The PDK used here is ASAP7 with modified .lib files: the timing, capacitance and power values were changed, while the .lef, .gds and wire RC files are unchanged. All results below are for the modified .lib, and differ from what the original PDK gives.

--- config.mk ---
export PLATFORM = asap7
export DESIGN_NAME = speck_iter_core
export DESIGN_NICKNAME = d
export VERILOG_FILES = /design/src/rtl/speck_pkg.sv /design/src/rtl/speck_iter_core_round.sv /design/src/rtl/speck_iter_core.sv
export SDC_FILE = /design/constraint.sdc
export NUM_CORES = 1
export LEC_CHECK = 0
export BC_NLDM_LIB_FILES = /design/modified/asap7sc7p5t_AO_RVT_FF_nldm_211120.lib /design/modified/asap7sc7p5t_INVBUF_RVT_FF_nldm_220122.lib /design/modified/asap7sc7p5t_OA_RVT_FF_nldm_211120.lib /design/modified/asap7sc7p5t_SIMPLE_RVT_FF_nldm_211120.lib /design/modified/asap7sc7p5t_SEQ_RVT_FF_nldm_220123.lib
export BUFFER_PORTS_ARGS = -buffer_cell BUFx2_ASAP7_75t_R
export CAP_MARGIN = 40
export CORE_ASPECT_RATIO = 0.75
export CORE_UTILIZATION = 52
export CORNER = BC
export CTS_CLUSTER_DIAMETER = 10
export DETAILED_ROUTE_END_ITERATION = 10
export HOLD_SLACK_MARGIN = 8.0
export PLACE_DENSITY_LB_ADDON = 0.25
export SETUP_SLACK_MARGIN = 5.0
export SYNTH_ARGS = -nofsm -noshare
export SYNTH_HDL_FRONTEND = slang
export SYNTH_SLANG_ARGS = --single-unit
--- constraint.sdc ---
# times in ps, capacitances in fF
create_clock -name clk -period 250 [get_ports clk]
set_input_delay 12.5 -clock clk [delete_from_list [all_inputs] [get_ports clk]]
set_output_delay 12.5 -clock clk [all_outputs]
set_load 3 [all_outputs]
--- src/rtl/speck_pkg.sv ---
// speck_pkg
// Shared definitions for the iterative SPECK encryption core:
//   - state_t      : controller states (IDLE, RUN, DONE)
//   - rol / ror    : width-parametrised rotations on a 64-bit carrier
//   - default_alpha / default_beta : rotation constants chosen by word width
package speck_pkg;

    typedef enum logic [1:0] {
        IDLE = 2'd0,
        RUN  = 2'd1,
        DONE = 2'd2
    } state_t;

    // Rotation constants: the 16-bit variant uses 7/2, wider words use 8/3.
    localparam int ALPHA_NARROW = 7;
    localparam int BETA_NARROW  = 2;
    localparam int ALPHA_WIDE   = 8;
    localparam int BETA_WIDE    = 3;

    // Widest word the rotation helpers can carry.
    localparam int ROT_W_MAX = 64;

    function automatic int default_alpha(input int w);
        return (w > 16) ? ALPHA_WIDE : ALPHA_NARROW;
    endfunction

    function automatic int default_beta(input int w);
        return (w > 16) ? BETA_WIDE : BETA_NARROW;
    endfunction

    // All-ones in the low w bits.
    function automatic logic [ROT_W_MAX-1:0] width_mask(input int w);
        return {ROT_W_MAX{1'b1}} >> (ROT_W_MAX - w);
    endfunction

    // Rotate the low w bits of v left by amt; bits above w come back as zero.
    function automatic logic [ROT_W_MAX-1:0] rol(input logic [ROT_W_MAX-1:0] v,
                                                 input int amt, input int w);
        logic [ROT_W_MAX-1:0] vm;
        int                   sh;
        vm = v & width_mask(w);
        sh = amt % w;
        if (sh == 0) begin
            return vm;
        end
        return ((vm << sh) | (vm >> (w - sh))) & width_mask(w);
    endfunction

    // Right rotation expressed as the complementary left rotation.
    function automatic logic [ROT_W_MAX-1:0] ror(input logic [ROT_W_MAX-1:0] v,
                                                 input int amt, input int w);
        return rol(v, w - (amt % w), w);
    endfunction

endpackage

--- src/rtl/speck_iter_core_round.sv ---
// speck_round
// Combinational SPECK round R(a, b, c):
//   a_next = (ROR(a, ALPHA) + b) ^ c
//   b_next = ROL(b, BETA) ^ a_next
// Used both for the data path (x, y, k_i) and the key schedule (l_i, k_i, i).
// Ports:
//   a, b, c  : round inputs, WORD_W bits each
//   a_next   : new a word
//   b_next   : new b word
module speck_round
    import speck_pkg::*;
#(
    parameter int WORD_W = 16,
    parameter int ALPHA  = 7,
    parameter int BETA   = 2
) (
    input  logic [WORD_W-1:0] a,
    input  logic [WORD_W-1:0] b,
    input  logic [WORD_W-1:0] c,
    output logic [WORD_W-1:0] a_next,
    output logic [WORD_W-1:0] b_next
);

    logic [WORD_W-1:0] a_ror;
    logic [WORD_W-1:0] b_rol;

    assign a_ror  = WORD_W'(ror(ROT_W_MAX'(a), ALPHA, WORD_W));
    assign b_rol  = WORD_W'(rol(ROT_W_MAX'(b), BETA, WORD_W));

    // Addition wraps mod 2^WORD_W by virtue of the result width.
    assign a_next = (a_ror + b) ^ c;
    assign b_next = b_rol ^ a_next;

endmodule

--- src/rtl/speck_iter_core.sv ---
// speck_iter_core
// Iterative SPECK encryption: one round per clock with the key schedule
// expanded on the fly alongside the data path.
// Ports:
//   clk, rst_n           : clock (rising edge), asynchronous active-low reset
//   in_valid / in_ready  : input handshake; in_ready is high only while idle
//   in_block             : plaintext, x = upper word, y = lower word
//   in_key               : key, lowest word = k0, then l0, l1, ...
//   out_valid / out_ready: output handshake; out_block held while waiting
//   out_block            : ciphertext, same packing as in_block
//   dbg_key              : round key register (key used by the current round)
module speck_iter_core
    import speck_pkg::*;
#(
    parameter int WORD_W    = 16,
    parameter int KEY_WORDS = 4,
    parameter int ROUNDS    = 22,
    parameter int ALPHA     = default_alpha(WORD_W),
    parameter int BETA      = default_beta(WORD_W)
) (
    input  logic                        clk,
    input  logic                        rst_n,
    input  logic                        in_valid,
    output logic                        in_ready,
    input  logic [2*WORD_W-1:0]         in_block,
    input  logic [KEY_WORDS*WORD_W-1:0] in_key,
    output logic                        out_valid,
    input  logic                        out_ready,
    output logic [2*WORD_W-1:0]         out_block,
    output logic [WORD_W-1:0]           dbg_key
);

    localparam int RW = (ROUNDS > 1) ? $clog2(ROUNDS) : 1;
    localparam int LW = KEY_WORDS - 1;   // depth of the l shift register
    localparam logic [RW-1:0] LAST_ROUND = RW'(ROUNDS - 1);

    state_t state_reg, state_next;

    logic [WORD_W-1:0]          x_reg, y_reg, k_reg;
    logic [LW-1:0][WORD_W-1:0]  l_reg, l_next;   // index 0 is the head
    logic [RW-1:0]              round_reg;

    logic [WORD_W-1:0] x_rnd, y_rnd, l_rnd, k_rnd, round_word;
    logic              accept, advance, last_round;

    assign accept     = (state_reg == IDLE) && in_valid;
    assign advance    = (state_reg == RUN);
    assign last_round = (round_reg == LAST_ROUND);
    assign round_word = WORD_W'(round_reg);

    speck_round #(.WORD_W(WORD_W), .ALPHA(ALPHA), .BETA(BETA)) u_data_round (
        .a      (x_reg),
        .b      (y_reg),
        .c      (k_reg),
        .a_next (x_rnd),
        .b_next (y_rnd)
    );

    speck_round #(.WORD_W(WORD_W), .ALPHA(ALPHA), .BETA(BETA)) u_key_round (
        .a      (l_reg[0]),
        .b      (k_reg),
        .c      (round_word),
        .a_next (l_rnd),
        .b_next (k_rnd)
    );

    // Controller: outputs depend on state only, so neither handshake input
    // has a combinational path to any output.
    always_comb begin
        state_next = state_reg;
        in_ready   = 1'b0;
        out_valid  = 1'b0;
        case (state_reg)
            IDLE: begin
                in_ready = 1'b1;
                if (in_valid) state_next = RUN;
            end
            RUN: begin
                if (last_round) state_next = DONE;
            end
            DONE: begin
                out_valid = 1'b1;
                if (out_ready) state_next = IDLE;
            end
            default: state_next = IDLE;
        endcase
    end

    always_ff @(posedge clk or negedge rst_n) begin
        if (!rst_n) begin
            state_reg <= IDLE;
        end else begin
            state_reg <= state_next;
        end
    end

    // l shift register: load from the key on accept, otherwise pop the head
    // and push the freshly expanded word at the tail each round.
    for (genvar gi = 0; gi < LW; gi++) begin : g_l
        logic [WORD_W-1:0] shift_in;
        if (gi == LW - 1) begin : g_tail
            assign shift_in = l_rnd;
        end else begin : g_body
            assign shift_in = l_reg[gi+1];
        end
        assign l_next[gi] = accept  ? in_key[(gi+1)*WORD_W +: WORD_W] :
                            advance ? shift_in : l_reg[gi];
    end

    always_ff @(posedge clk or negedge rst_n) begin
        if (!rst_n) begin
            l_reg <= '0;
        end else begin
            l_reg <= l_next;
        end
    end

    always_ff @(posedge clk or negedge rst_n) begin
        if (!rst_n) begin
            x_reg     <= '0;
            y_reg     <= '0;
            k_reg     <= '0;
            round_reg <= '0;
        end else if (accept) begin
            x_reg     <= in_block[2*WORD_W-1:WORD_W];
            y_reg     <= in_block[WORD_W-1:0];
            k_reg     <= in_key[WORD_W-1:0];
            round_reg <= '0;
        end else if (advance) begin
            x_reg     <= x_rnd;
            y_reg     <= y_rnd;
            k_reg     <= k_rnd;
            round_reg <= round_reg + 1'b1;
        end
    end

    assign out_block = {x_reg, y_reg};
    assign dbg_key   = k_reg;

endmodule
--- asap7_excerpts/config.mk ---
# Excerpt of asap7/config.mk
# The design's config.mk overrides what is set with ?=.
export DONT_USE_CELLS          = *x1p*_ASAP7* *xp*_ASAP7*
export DONT_USE_CELLS          += SDF* ICG*
export MIN_ROUTING_LAYER       ?= M2
export MIN_CLK_ROUTING_LAYER   ?= M4
export MAX_ROUTING_LAYER       ?= M7
--- asap7_excerpts/tech.lef ---
# Excerpt of asap7/lef/asap7_tech_1x_201209.lef
LAYER M1
  TYPE ROUTING ;
  DIRECTION VERTICAL ;
  PITCH 0.036 ;
  WIDTH 0.018 ;
END M1
LAYER M2
  TYPE ROUTING ;
  DIRECTION HORIZONTAL ;
  WIDTH 0.018 ;
  PITCH 0.045 0.036 ;
END M2
LAYER M3
  TYPE ROUTING ;
  DIRECTION VERTICAL ;
  PITCH 0.036 ;
  WIDTH 0.018 ;
END M3
LAYER M4
  TYPE ROUTING ;
  DIRECTION HORIZONTAL ;
  PITCH 0.048 ;
  WIDTH 0.024 ;
END M4
LAYER M5
  TYPE ROUTING ;
  DIRECTION VERTICAL ;
  PITCH 0.048 ;
  WIDTH 0.024 ;
END M5
LAYER M6
  TYPE ROUTING ;
  DIRECTION HORIZONTAL ;
  PITCH 0.064 ;
  WIDTH 0.032 ;
END M6
LAYER M7
  TYPE ROUTING ;
  DIRECTION VERTICAL ;
  PITCH 0.064 ;
  WIDTH 0.032 ;
  TYPE ROUTING ;
  DIRECTION VERTICAL ;
END M7
# Excerpt of asap7/lef/asap7sc7p5t_28_R_1x_220121a.lef
SITE asap7sc7p5t
  CLASS CORE ;
  SIZE 0.054 BY 0.270 ;
END asap7sc7p5t
--- asap7_excerpts/setRC.tcl ---
# Excerpt of asap7/setRC.tcl
# kohm/um and fF/um, for estimates until the routed wires are extracted.
set_layer_rc -layer M2 -resistance 4.62311E-02 -capacitance 1.84542E-01
set_layer_rc -layer M3 -resistance 3.63251E-02 -capacitance 1.53955E-01
set_layer_rc -layer M4 -resistance 2.03083E-02 -capacitance 1.89434E-01
set_layer_rc -layer M5 -resistance 1.93005E-02 -capacitance 1.71593E-01
set_layer_rc -layer M6 -resistance 1.18619E-02 -capacitance 1.76146E-01
set_layer_rc -layer M7 -resistance 1.25311E-02 -capacitance 1.47030E-01
set_wire_rc -signal -resistance 3.23151E-02 -capacitance 1.73323E-01
set_wire_rc -clock -resistance 5.13971E-02 -capacitance 1.44549E-01
--- asap7_excerpts/modified/cells.lib ---
/* modified .lib: these are not the original PDK's values */
/* Excerpt of the modified library that the flow read. It holds, for a selection of cell families,
   the type with the most total area after synthesis. Some cells of the worst setup path after
   layout are included. Some of that path's arcs have their delay table, with only the index points
   near the path's slews and loads. Where several tables fit an arc's edges, the slowest sets its
   delay; tables that set no delay on this path are left out. The other tables are samples, cut to
   their first index points. Units and nominal conditions, the same in each file, are given once.
   Everything else is left out. */
/* /design/modified/asap7sc7p5t_AO_RVT_FF_nldm_211120.lib (modified) */
library (asap7sc7p5t_AO_RVT_FF_nldm_211120) {
  delay_model : table_lookup;
  capacitive_load_unit (1,ff);
  leakage_power_unit : "1pW";
  time_unit : "1ps";
  voltage_unit : "1V";
  nom_voltage : 0.77;
  lu_table_template (delay_template_7x7_x1) {
    variable_1 : input_net_transition;
    variable_2 : total_output_net_capacitance;
  }
  power_lut_template (power_template_7x7_x1) {
    variable_1 : input_transition_time;
    variable_2 : total_output_net_capacitance;
  }
  cell (AO221x1_ASAP7_75t_R) {
    area : 0.1458;
    leakage_power () {
      value : 81.5158;
    }
    pin (Y) {
      direction : output;
      function : "(A1 * A2) + (B1 * B2) + (C)";
      max_capacitance : 46.08;
      timing () {
        related_pin : "B1";
        timing_sense : positive_unate;
        timing_type : combinational;
        when : "(A1 * !A2 * B2 * !C)";
        cell_rise (delay_template_7x7_x1) {
          index_1 ("5, 10");
          index_2 ("0.72, 1.44");
          values ( \
            "13.2127, 15.2449", \
            "14.2672, 16.2928" \
          );
        }
      }
      internal_power () {
        related_pin : "C";
        when : "(!A1 * !A2 * !B1 * !B2)";
        rise_power (power_template_7x7_x1) {
          index_1 ("5, 10, 20");
          index_2 ("0.72, 1.44");
          values ( \
            "0.198197, 0.206136", \
            "0.192382, 0.19995", \
            "0.186328, 0.189707" \
          );
        }
      }
    }
    pin (A1) {
      direction : input;
      capacitance : 0.692205;
      rise_capacitance : 0.682282;
      fall_capacitance : 0.692205;
    }
    pin (A2) {
      direction : input;
      capacitance : 0.64708;
      rise_capacitance : 0.643326;
      fall_capacitance : 0.64708;
    }
    pin (B1) {
      direction : input;
      capacitance : 0.752974;
      rise_capacitance : 0.752956;
      fall_capacitance : 0.752974;
    }
    pin (B2) {
      direction : input;
      capacitance : 0.709614;
      rise_capacitance : 0.709614;
      fall_capacitance : 0.702915;
    }
    pin (C) {
      direction : input;
      capacitance : 0.705424;
      rise_capacitance : 0.695228;
      fall_capacitance : 0.705424;
    }
  }
}
/* /design/modified/asap7sc7p5t_INVBUF_RVT_FF_nldm_220122.lib (modified) */
library (asap7sc7p5t_INVBUF_RVT_FF_nldm_211120) {
  lu_table_template (delay_template_7x7_x1) {
    variable_1 : input_net_transition;
    variable_2 : total_output_net_capacitance;
  }
  cell (BUFx2_ASAP7_75t_R) {
    area : 0.0729;
    leakage_power () {
      value : 69.5829;
    }
    pin (Y) {
      direction : output;
      function : "A";
      max_capacitance : 92.16;
      timing () {
        related_pin : "A";
        timing_sense : positive_unate;
        timing_type : combinational;
        cell_rise (delay_template_7x7_x1) {
          index_1 ("5, 10, 20");
          index_2 ("1.44, 2.88");
          values ( \
            "10.6514, 12.571", \
            "11.9312, 13.846", \
            "14.1994, 16.1022" \
          );
        }
      }
    }
    pin (A) {
      direction : input;
      capacitance : 0.577042;
      rise_capacitance : 0.577042;
      fall_capacitance : 0.576706;
    }
  }
  cell (INVx1_ASAP7_75t_R) {
    area : 0.04374;
    leakage_power () {
      value : 27.7238;
    }
    pin (Y) {
      direction : output;
      function : "!A";
      max_capacitance : 46.08;
      timing () {
        related_pin : "A";
        timing_sense : negative_unate;
        timing_type : combinational;
        cell_fall (delay_template_7x7_x1) {
          index_1 ("40, 80");
          index_2 ("1.44, 2.88");
          values ( \
            "17.0519, 24.4895", \
            "21.6477, 31.4675" \
          );
        }
      }
    }
    pin (A) {
      direction : input;
      capacitance : 0.929854;
      rise_capacitance : 0.929802;
      fall_capacitance : 0.929854;
    }
  }
}
/* /design/modified/asap7sc7p5t_OA_RVT_FF_nldm_211120.lib (modified) */
library (asap7sc7p5t_OA_RVT_FF_nldm_211120) {
  lu_table_template (delay_template_7x7_x1) {
    variable_1 : input_net_transition;
    variable_2 : total_output_net_capacitance;
  }
  cell (OA21x2_ASAP7_75t_R) {
    area : 0.10206;
    leakage_power () {
      value : 104.186;
    }
    pin (Y) {
      direction : output;
      function : "(A1 * B) + (A2 * B)";
      max_capacitance : 92.16;
    }
    pin (A1) {
      direction : input;
      capacitance : 0.624541;
      rise_capacitance : 0.616221;
      fall_capacitance : 0.624541;
    }
    pin (A2) {
      direction : input;
      capacitance : 0.654975;
      rise_capacitance : 0.654975;
      fall_capacitance : 0.654905;
    }
    pin (B) {
      direction : input;
      capacitance : 0.642684;
      rise_capacitance : 0.642684;
      fall_capacitance : 0.635545;
    }
  }
  cell (OA31x2_ASAP7_75t_R) {
    area : 0.2187;
    pin (Y) {
      direction : output;
      function : "(A1 * B1) + (A2 * B1) + (A3 * B1)";
      max_capacitance : 92.16;
      timing () {
        related_pin : "A2";
        timing_sense : positive_unate;
        timing_type : combinational;
        cell_fall (delay_template_7x7_x1) {
          index_1 ("20, 40");
          index_2 ("1.44, 2.88");
          values ( \
            "21.9842, 24.7457", \
            "25.4302, 28.2961" \
          );
        }
      }
    }
    pin (A1) {
      direction : input;
      capacitance : 0.986628;
      rise_capacitance : 0.968318;
      fall_capacitance : 0.986628;
    }
    pin (A2) {
      direction : input;
      capacitance : 0.990978;
      rise_capacitance : 0.974907;
      fall_capacitance : 0.990978;
    }
    pin (A3) {
      direction : input;
      capacitance : 1.17028;
      rise_capacitance : 1.17028;
      fall_capacitance : 1.16867;
    }
    pin (B1) {
      direction : input;
      capacitance : 0.561726;
      rise_capacitance : 0.561726;
      fall_capacitance : 0.554126;
    }
  }
}
/* /design/modified/asap7sc7p5t_SIMPLE_RVT_FF_nldm_211120.lib (modified) */
library (asap7sc7p5t_SIMPLE_RVT_FF_nldm_250407) {
  lu_table_template (delay_template_7x7) {
    variable_1 : input_net_transition;
    variable_2 : total_output_net_capacitance;
  }
  power_lut_template (power_template_7x7) {
    variable_1 : input_transition_time;
    variable_2 : total_output_net_capacitance;
  }
  cell (AND2x2_ASAP7_75t_R) {
    area : 0.08748;
    cell_leakage_power : 92.3034;
    leakage_power () {
      value : 92.3034;
    }
    pin (Y) {
      direction : output;
      function : "(A * B)";
      max_capacitance : 92.16;
    }
    pin (A) {
      direction : input;
      capacitance : 0.689943;
      rise_capacitance : 0.689943;
      fall_capacitance : 0.676168;
    }
    pin (B) {
      direction : input;
      capacitance : 0.703953;
      rise_capacitance : 0.70289;
      fall_capacitance : 0.703953;
    }
  }
  cell (AND3x1_ASAP7_75t_R) {
    area : 0.08748;
    pin (Y) {
      direction : output;
      function : "(A * B * C)";
      max_capacitance : 46.08;
      timing () {
        related_pin : "A";
        timing_sense : positive_unate;
        timing_type : combinational;
        cell_fall (delay_template_7x7) {
          index_1 ("10, 20");
          index_2 ("0.72, 1.44");
          values ( \
            "14.0039, 16.2648", \
            "16.8465, 19.1897" \
          );
        }
      }
    }
    pin (A) {
      direction : input;
      capacitance : 0.797053;
      rise_capacitance : 0.795955;
      fall_capacitance : 0.797053;
    }
    pin (B) {
      direction : input;
      capacitance : 0.747185;
      rise_capacitance : 0.747185;
      fall_capacitance : 0.733557;
    }
    pin (C) {
      direction : input;
      capacitance : 0.787409;
      rise_capacitance : 0.787409;
      fall_capacitance : 0.772843;
    }
  }
  cell (FAx1_ASAP7_75t_R) {
    area : 0.20412;
    pin (CON) {
      direction : output;
      function : "(!A * !B) + (!A * !CI) + (!B * !CI)";
      max_capacitance : 46.08;
      timing () {
        related_pin : "CI";
        timing_sense : negative_unate;
        timing_type : combinational;
        when : "(!A * B)";
        cell_rise (delay_template_7x7) {
          index_1 ("5, 10, 20");
          index_2 ("1.44, 2.88, 5.76");
          values ( \
            "24.2998, 34.8995, 55.8088", \
            "26.3305, 37.0063, 57.9823", \
            "30.6204, 41.3073, 62.3598" \
          );
        }
      }
    }
    pin (SN) {
      direction : output;
      function : "(A * B * !CI) + (A * !B * CI) + (!A * B * CI) + (!A * !B * !CI)";
      max_capacitance : 46.08;
    }
    pin (A) {
      direction : input;
      capacitance : 2.81973;
      rise_capacitance : 2.81973;
      fall_capacitance : 2.81713;
    }
    pin (B) {
      direction : input;
      capacitance : 3.09393;
      rise_capacitance : 3.08942;
      fall_capacitance : 3.09393;
    }
    pin (CI) {
      direction : input;
      capacitance : 2.27878;
      rise_capacitance : 2.27568;
      fall_capacitance : 2.27878;
    }
  }
  cell (MAJx2_ASAP7_75t_R) {
    area : 0.13122;
    cell_leakage_power : 99.2873;
    leakage_power () {
      value : 99.2873;
    }
    pin (Y) {
      direction : output;
      function : "(A * B) + (A * C) + (B * C)";
      max_capacitance : 92.16;
    }
    pin (A) {
      direction : input;
      capacitance : 0.910923;
      rise_capacitance : 0.910923;
      fall_capacitance : 0.910501;
    }
    pin (B) {
      direction : input;
      capacitance : 1.72597;
      rise_capacitance : 1.71072;
      fall_capacitance : 1.72597;
    }
    pin (C) {
      direction : input;
      capacitance : 1.48634;
      rise_capacitance : 1.48282;
      fall_capacitance : 1.48634;
    }
  }
  cell (NAND2x1_ASAP7_75t_R) {
    area : 0.08748;
    cell_leakage_power : 59.1485;
    leakage_power () {
      value : 59.1485;
    }
    pin (Y) {
      direction : output;
      function : "(!A) + (!B)";
      max_capacitance : 46.08;
      timing () {
        related_pin : "A";
        timing_sense : negative_unate;
        timing_type : combinational;
        cell_rise (delay_template_7x7) {
          index_1 ("5, 10, 20");
          index_2 ("0.72, 1.44, 2.88");
          values ( \
            "9.46103, 11.9038, 16.6521", \
            "11.4607, 13.918, 18.6987", \
            "14.999, 17.9229, 22.8921" \
          );
        }
      }
    }
    pin (A) {
      direction : input;
      capacitance : 1.51057;
      rise_capacitance : 1.51057;
      fall_capacitance : 1.46343;
    }
    pin (B) {
      direction : input;
      capacitance : 1.51277;
      rise_capacitance : 1.51052;
      fall_capacitance : 1.51277;
    }
  }
  cell (NOR2x1_ASAP7_75t_R) {
    area : 0.08748;
    cell_leakage_power : 36.6983;
    leakage_power () {
      value : 36.6983;
    }
    pin (Y) {
      direction : output;
      function : "(!A * !B)";
      max_capacitance : 46.08;
      timing () {
        related_pin : "A";
        timing_sense : negative_unate;
        timing_type : combinational;
        cell_rise (delay_template_7x7) {
          index_1 ("5, 10, 20");
          index_2 ("0.72, 1.44");
          values ( \
            "8.64918, 11.0573", \
            "10.2028, 12.6877", \
            "12.2043, 15.167" \
          );
        }
      }
    }
    pin (A) {
      direction : input;
      capacitance : 1.29643;
      rise_capacitance : 1.25277;
      fall_capacitance : 1.29643;
    }
    pin (B) {
      direction : input;
      capacitance : 1.31399;
      rise_capacitance : 1.31399;
      fall_capacitance : 1.31165;
    }
  }
  cell (OR2x2_ASAP7_75t_R) {
    area : 0.08748;
    cell_leakage_power : 72.6233;
    leakage_power () {
      value : 72.6233;
    }
    pin (Y) {
      direction : output;
      function : "(A) + (B)";
      max_capacitance : 92.16;
    }
    pin (A) {
      direction : input;
      capacitance : 0.798025;
      rise_capacitance : 0.7805;
      fall_capacitance : 0.798025;
    }
    pin (B) {
      direction : input;
      capacitance : 0.795138;
      rise_capacitance : 0.795138;
      fall_capacitance : 0.794345;
    }
  }
  cell (OR3x1_ASAP7_75t_R) {
    area : 0.08748;
    pin (Y) {
      direction : output;
      function : "(A) + (B) + (C)";
      max_capacitance : 46.08;
      timing () {
        related_pin : "C";
        timing_sense : positive_unate;
        timing_type : combinational;
        cell_fall (delay_template_7x7) {
          index_1 ("5, 10");
          index_2 ("0.72, 1.44, 2.88, 5.76");
          values ( \
            "18.7607, 21.1994, 25.2458, 32.2578", \
            "19.6009, 22.0387, 26.084, 33.1011" \
          );
        }
      }
    }
    pin (A) {
      direction : input;
      capacitance : 0.908636;
      rise_capacitance : 0.908636;
      fall_capacitance : 0.906929;
    }
    pin (B) {
      direction : input;
      capacitance : 0.85233;
      rise_capacitance : 0.836029;
      fall_capacitance : 0.85233;
    }
    pin (C) {
      direction : input;
      capacitance : 0.898313;
      rise_capacitance : 0.880097;
      fall_capacitance : 0.898313;
    }
  }
  cell (TIEHIx1_ASAP7_75t_R) {
    area : 0.04374;
    cell_leakage_power : 0.752416;
    leakage_power () {
      value : 0.752416;
    }
    pin (H) {
      direction : output;
      function : "1";
    }
  }
  cell (XNOR2x2_ASAP7_75t_R) {
    area : 0.16038;
    cell_leakage_power : 106.512;
    leakage_power () {
      value : 106.512;
    }
    pin (Y) {
      direction : output;
      function : "(A * B) + (!A * !B)";
      max_capacitance : 92.16;
      timing () {
        related_pin : "B";
        timing_sense : non_unate;
        timing_type : combinational;
        cell_rise (delay_template_7x7) {
          index_1 ("5, 10, 20");
          index_2 ("1.44, 2.88");
          values ( \
            "15.6159, 17.3662", \
            "16.746, 18.4909", \
            "18.7744, 20.5182" \
          );
        }
      }
      internal_power () {
        related_pin : "B";
        rise_power (power_template_7x7) {
          index_1 ("5, 10");
          index_2 ("1.44, 2.88, 5.76");
          values ( \
            "1.14032, 1.15832, 1.17359", \
            "1.12943, 1.14635, 1.16255" \
          );
        }
      }
    }
    pin (A) {
      direction : input;
      capacitance : 1.41773;
      rise_capacitance : 1.40934;
      fall_capacitance : 1.41773;
    }
    pin (B) {
      direction : input;
      capacitance : 1.32879;
      rise_capacitance : 1.32879;
      fall_capacitance : 1.20286;
    }
  }
}
/* /design/modified/asap7sc7p5t_SEQ_RVT_FF_nldm_220123.lib (modified) */
library (asap7sc7p5t_SEQ_RVT_FF_nldm_220123) {
  lu_table_template (delay_template_7x7) {
    variable_1 : input_net_transition;
    variable_2 : total_output_net_capacitance;
  }
  power_lut_template (passive_power_template_7x1) {
    variable_1 : input_transition_time;
  }
  cell (DFFASRHQNx1_ASAP7_75t_R) {
    area : 0.37908;
    leakage_power () {
      value : 120.123;
    }
    pin (QN) {
      direction : output;
      function : "IQN";
      max_capacitance : 46.08;
      timing () {
        related_pin : "CLK";
        timing_sense : non_unate;
        timing_type : rising_edge;
        cell_fall (delay_template_7x7) {
          index_1 ("20, 40");
          index_2 ("1.44, 2.88");
          values ( \
            "51.49, 58.764", \
            "56.2588, 63.5222" \
          );
        }
      }
    }
    pin (CLK) {
      direction : input;
      capacitance : 0.598751;
      rise_capacitance : 0.598751;
      fall_capacitance : 0.59852;
      internal_power () {
        when : "(!D * !RESETN * !SETN * !QN)";
        rise_power (passive_power_template_7x1) {
          index_1 ("5, 10");
          values ( \
            "0.424815, 0.418668" \
          );
        }
      }
    }
    pin (D) {
      direction : input;
      capacitance : 0.741881;
      rise_capacitance : 0.741881;
      fall_capacitance : 0.738408;
    }
    pin (RESETN) {
      direction : input;
      capacitance : 0.955462;
      rise_capacitance : 0.955462;
      fall_capacitance : 0.952361;
    }
    pin (SETN) {
      direction : input;
      capacitance : 1.38571;
      rise_capacitance : 1.38291;
      fall_capacitance : 1.38571;
    }
    ff (IQN,IQNN) {
      clear : "!SETN";
      clocked_on : "CLK";
      next_state : "!D";
      preset : "!RESETN";
    }
  }
}
# results with the modified .lib
# Word level (Yosys, flattened, before mapping)
# Index checks and enable logic that the tools add are counted.
[word_totals]
register_bits = 103
latch_bits = 0
ramBits = 0
romBits = 0
input_bits = 100
output_inout_bits = 50
elab_cells = 49
memories = 0
[op_classes]
add_sub_neg = 3
mul = 0
div_mod_pow = 0
n_lt_le_gt_ge = 0
eq_ne = 6
shift = 0
mux = 20
bitwise_logic = 8
n_reduce_logical = 4
[op_table]
columns = ["cell", "count"]
rows = [
  ["two-way mux 16 bit", 12],
  ["bitwise XOR 16 bit", 3],
  ["adder 16 bit", 2],
  ["bitwise OR 16 x 2 -> 16 bit", 2],
  ["bitwise OR 16 x 9 -> 16 bit", 2],
  ["bitwise XOR 16 x 5 -> 16 bit", 1],
  ["two-way mux 5 bit", 2],
  ["two-way mux 2 bit", 3],
  ["one-hot mux 2 bit (3 select lines)", 1],
  ["adder 5 x 1 -> 5 bit, second input constant", 1],
  ["== test 5 bit, second input constant", 1],
  ["inequality test 2 bit, second input constant", 2],
  ["AND reduction 3 bit", 1],
  ["== test 2 x 1 -> 1 bit, second input constant", 1],
  ["== test 2 bit, second input constant", 1],
  ["logical NOT 2 bit", 1],
  ["two-way mux 1 bit", 2],
  ["inequality test 2 x 1 -> 1 bit, second input constant", 1],
  ["nonzero test 2 bit", 1],
  ["logical AND 1 bit", 1],
]

# Logic depth before layout (Yosys ltp)
[logic_depth]
depth_word = 6
ltp_mapped = 11
depth_no_buf = 10

# By module
# A second synthesis with hierarchy kept.
[hier_totals]
hier_cells = 668
hier_area_um2 = 105.574
[modules_own_cells]
columns = ["mod", "instances", "cells_each", "area_each_um2", "seq_area_each_um2"]
rows = [
  ["speck_iter_core", 1, 362, 65.916, 39.045],
  ["speck_round", 2, 153, 19.829, 0.000],
]

# Worst setup path before layout
# Ideal clock, no wire load.
[synth_path]
kind = "reg2reg"
startpoint = "reg l_reg[7] in the netlist's numbering"
endpoint = "reg k_reg[12], in the netlist dbg_key[12]"
setup_ps = 17.0
t_arrival_ps = 268.5
required_ps = 233.0
setup_slack_ps = -35.5
stages_incl_launch_ff = 11
path_buffers = 0
period_less_slack_ps = 285.5
cell_sequence = "DFFASRHQNx1 > OR2x6 > FAx1 > INVx1 > OA31x2 > AO21x1 > AO22x1 > AND3x1 > OR3x1 > XNOR2x2 > AO221x1"
[synth_via]
elab_chain_cells = 6
[synth_rtl]
columns = ["element", "line", "text"]
rows = [
  ["start: declaration", "speck_iter_core.sv:40", "logic [LW-1:0][WORD_W-1:0] l_reg, l_next;"],
  ["start signal: assignment", "speck_iter_core.sv:114", "l_reg <= l_next;"],
  ["bitwise OR 16 x 9 -> 16 bit", "speck_pkg.sv:46", "return ((vm << sh) | (vm >> (w - sh))) & width_mask(w);"],
  ["adder 16 bit", "speck_iter_core_round.sv:31", "assign a_next = (a_ror + b) ^ c;"],
  ["bitwise XOR 16 x 5 -> 16 bit", "speck_iter_core_round.sv:31", ""],
  ["bitwise XOR 16 bit", "speck_iter_core_round.sv:32", "assign b_next = b_rol ^ a_next;"],
  ["two-way mux 16 bit", "speck_iter_core.sv:129", "end else if (advance) begin"],
  ["two-way mux 16 bit", "speck_iter_core.sv:124", "end else if (accept) begin"],
  ["end signal: assignment", "speck_iter_core.sv:127", "k_reg <= in_key[WORD_W-1:0];"],
  ["end signal: assignment", "speck_iter_core.sv:132", "k_reg <= k_rnd;"],
  ["end: declaration", "speck_iter_core.sv:39", "logic [WORD_W-1:0] x_reg, y_reg, k_reg;"],
]
# No other way between the ends. The select of a mux whose other input is x is not followed.
# A chain may end at the register's enable or synchronous reset.

# Worst setup path after layout
# Ends and elaborated chain as after synthesis.

# Use of the excerpt's cells after synthesis
[synth_cells_by_type]
columns = ["cell_type", "count", "area_um2"]
rows = [
  ["DFFASRHQNx1", 103, 39.045],
  ["XNOR2x2", 91, 14.595],
  ["AO221x1", 90, 13.122],
  ["NOR2x1", 85, 7.436],
  ["BUFx2", 64, 4.666],
  ["INVx1", 86, 3.762],
  ["MAJx2", 25, 3.280],
  ["AND2x2", 29, 2.537],
  ["NAND2x1", 24, 2.100],
  ["OR2x2", 21, 1.837],
  ["OA21x2", 13, 1.327],
  ["OA31x2", 4, 0.875],
  ["AND3x1", 6, 0.525],
  ["OR3x1", 5, 0.437],
  ["FAx1", 2, 0.408],
  ["TIEHIx1", 1, 0.044],
  ["types not in the excerpt (23)", 98, 12.976],
  ["all cells", 747, 108.971],
]

# Slew, load and delay along the final worst setup path
# Extracted parasitics: loads include the wires, and delays are computed at the effective capacitance, not at the whole load.
[layout_path_start]
kind = "reg2reg"
launch_clk_at_ps = 44.2
[layout_arcs]
columns = ["cell_type", "arc", "edges", "wire_delay_in_ps", "input_transition_ps", "load_fF", "arc_delay_ps", "t_out_ps"]
rows = [
  ["DFFASRHQNx1", "CLK -> QN", "rise -> fall", 0.0, 25.1, 2.40, 57.4, 101.7],
  ["OR2x6", "A -> Y", "fall -> fall", 0.2, 28.5, 3.30, 23.9, 125.8],
  ["FAx1", "CI -> CON", "fall -> rise", 0.3, 8.5, 1.75, 28.0, 154.1],
  ["INVx1", "A -> Y", "rise -> fall", 0.1, 48.8, 1.88, 20.4, 174.6],
  ["OA31x2", "A2 -> Y", "fall -> fall", 0.1, 26.6, 1.86, 23.8, 198.5],
  ["AO21x1", "A2 -> Y", "fall -> fall", 0.2, 12.0, 2.43, 15.6, 214.3],
  ["AO22x2", "B1 -> Y", "fall -> fall", 0.4, 12.5, 3.73, 19.1, 233.8],
  ["AND3x1", "A -> Y", "fall -> fall", 0.5, 11.6, 0.97, 15.2, 249.5],
  ["OR3x1", "C -> Y", "fall -> fall", 0.1, 8.7, 2.21, 23.9, 273.5],
  ["XNOR2x2", "B -> Y", "fall -> rise", 0.2, 15.5, 0.89, 17.2, 290.8],
  ["AO221x1", "B1 -> Y", "rise -> rise", 0.1, 6.0, 0.80, 13.6, 304.6],
]
[layout_path_end]
t_arrival_ps = 304.6
required_ps = 278.5
setup_slack_ps = -26.1

# results with the modified .lib
==> results.yml <==
synth:
  dominantRegCellSynth: "DFFASRHQNx1"
  syn-mean-instance-area_um2: 0.146
  synth_sequential_area_ratio_pct: 35.8
  synthTopCellsByArea: "DFFASRHQNx1, XNOR2x2, AO221x1"
  synth_seq_cells: 103
  netlist-cell-type-count: 39
  asyncSetResetFlopFracSynth_pct: 100
  yosysWarningCount: 1
  syn_area_um2: 109
  synth_cells: 747
  yosys.area.top_type_share_pct: 35.8
  synth_top_cell_by_area: "DFFASRHQNx1"
route:
  via_per_inst: 6.82
  num_vias: 10400
  dr.first_iter.drc_count: 373
  drc: 0
  detail_route.wirelength.m2_um: 1040
  m4_length_um: 486
  postRouteAntennaNets: 0
  totalWireLength_um: 3320
  drt_pass1_iterations: 4
  route.m3.wl_um: 1640
  routed_wire_length_per_instance_um: 2.17
timing:
  clock.fmax_ghz: 3.62
  final-max-slew-violation-count: 0
  max-slew-margin-rel_pct: 66.6
  final.hold.worst_slack_ps: 8.62
  final_setup_viols: 31
  setup_repair_after_global_routing_missed_its_margin: "true"
  min_period_ps: 276
  clock-skew-final_ps: 4.43
  setup_ws_ps: -26.1
  post-route-period-util_pct: 110
  worst-slew-pin-transition_ps: 107
  hold_viol: 0
outcome:
  outcome: "complete, but fails checks"
  failed_checks: "negative setup slack"
critical_path:
  critical_path_arrival_ps: 305
  worstPathMaxFanout: 4
  critical_path_class: "flop to flop"
  worstPathRequired_ps: 279
  worst_setup_path_end_kind: "flop"
  timing.critical_path.from_type: "flop"
placement:
  place.port_buffers: 149
  hpwl_um: 2110
  placed_area_um2: 131
  gp_congestion: 0.587
global_route:
  grt_start_max_net_pins: 76
  grt_usage_pct: 13.0
  grt-ovfl-total: 0
  grt_pass1_vias: 8682
  first_pass_grt_wire_length_um: 4430
die:
  die_area_um2: 272
  coreArea_um2: 207
  die_h_um: 14.5
  ioPinCount: 150
  std_cell_rows: 46
  die_x_um: 18.7
  start_util_pct: 52.6
finish:
  area_growth_pct: 48.4
  filler_cell_count: 894
  drive_gt1_share_pct: 62.0
  final_area_um2: 162
  antenna_cells: 0
  final_net_count: 1535
  largest_reg_flops: 32
cts:
  root_buffer: "BUFx4"
  path_clk_slew_ps: 25
  max-clock-path-buffers: 2
  inserted_clock_buffers: 9
  tritoncts: "done"
  cts.htree.levels: 3
  tritoncts_num_sinks: 103
  clk_latency_ps: 44
min_path:
  hold_path_class: "input pin to flop"
flow_run:
  maxCapViolations: 0
## layer usage
layer | part of all wire, % | up-vias | global-route usage, %
M1 | - | 3772 | -
M2 | 31 | 5469 | 31.9
M3 | 49 | 1023 | 25.6
M4 | 15 | 163 | 3.50
M5 | 4.6 | 0 | 2.47
M6 | 0 | 0 | 0
M7 | 0 | - | 0
## area by class of cell
cell class	instances	area [µm²]	share of cell area, %
flip-flops and latches	103	39.0	24.1
repair buffers	647	49.7	30.8
tie cells	103	4.51	2.79
inverters	86	3.76	2.33
clock inverters	7	0.612	0.379
multi-input cells	483	60.5	37.4
clock buffers	9	0.919	0.568
well taps	92	2.68	1.66
## cells by family after synthesis
family | count (synthesis) | synth area share [%]
other cells | 1 | 0.0401
xor+xnor | 118 | 17.4
flops | 103 | 35.8
simple gates | 176 | 14.4
buf+inv | 160 | 8.99
compound gates | 162 | 19.9
fa+ha+maj | 27 | 3.39
## cells in the mapped netlist (2+ instances only)
master	instances
OA31x2	4
BUFx3	2
OR4x1	2
AO31x2	2
BUFx6f	4
AND3x1	6
AO21x1	27
AND2x2	29
XNOR2x1	3
AO22x1	2
XOR2x2	24
INVx1	86
OAI21x1	5
MAJx2	25
DFFASRHQNx1	103
NAND2x1	24
OR3x1	5
XNOR2x2	91
NOR2x1	85
OAI22x1	2
FAx1	2
AO221x2	2
BUFx2	64
OA21x2	13
AO32x1	8
AO221x1	90
OA221x2	2
OR2x2	21
OA22x2	3
BUFx4f	2
## critical path, cell delays in order, from the launching register on
cell	delay, ps
DFFASRHQNx1	57
OR2x6	24
FAx1	28
INVx1	20
OA31x2	24
AO21x1	16
AO22x2	19
AND3x1	15
OR3x1	24
XNOR2x2	17
AO221x1	14
## placed cells by master (no fill, tap or decap), types with 8 or more instances in the layout
cell         netlist  routed
AO32x1             8       8
OR2x2             21      21
XOR2x2            24      24
AO221x1           90      90
BUFx6f             4      11
INVx1             86      86
MAJx2             25      25
NOR2x1            85      84
AO21x1            27      23
AND2x2            29      28
BUFx2             64     530
NAND2x1           24      21
OA21x2            13      13
XNOR2x2           91      91
BUFx4              0       9
BUFx3              2     105
DFFASRHQNx1      103     103
TIEHIx1            1     103
## worst paths after layout
kind / startpoint / endpoint / slack (ps) / depth (start not counted)
worst max register to register: l_reg[7] / dbg_key[12] / -26 / 10
min in group asynchronous: rst_n / l_reg[6] / 11 / 6
max in group asynchronous: rst_n / x_reg[9] / 171 / 7
worst min-delay path: in_block[0] / y_reg[0] / 9 / 5
worst max-delay path: l_reg[7] / dbg_key[12] / -26 / 10
worst min register to register: g_l[0].shift_in[1] / g_l[0].shift_in[1] / 56 / 2
## stage by stage
stage                     utilization [%]  setup slack (ps)  std cells  TNS (ps)
after floorplan                         -             -28.1        849      -286
after global placement               63.1             -16.3       1120     -83.3
after detailed placement             63.3             -19.3       1121      -119
after CTS                            72.5             -25.2       1376      -308
after global routing                 78.0             -33.5       1530      -517
final                                78.0             -26.1       1530      -360
## repair_timing
item / 4_1_cts / 5_1_grt
setup buffers: 9 / 3
endpoints found under the hold margin: 200 / 95
pin swaps: 12 / 6
resized for setup: 1 / 5
hold buffers: 230 / 152
endpoints found under the setup margin: 29 / 41
Power is left out: the tool's default activity adds up to more than one toggle a clock period on the data nets, which glitch-free logic cannot reach.
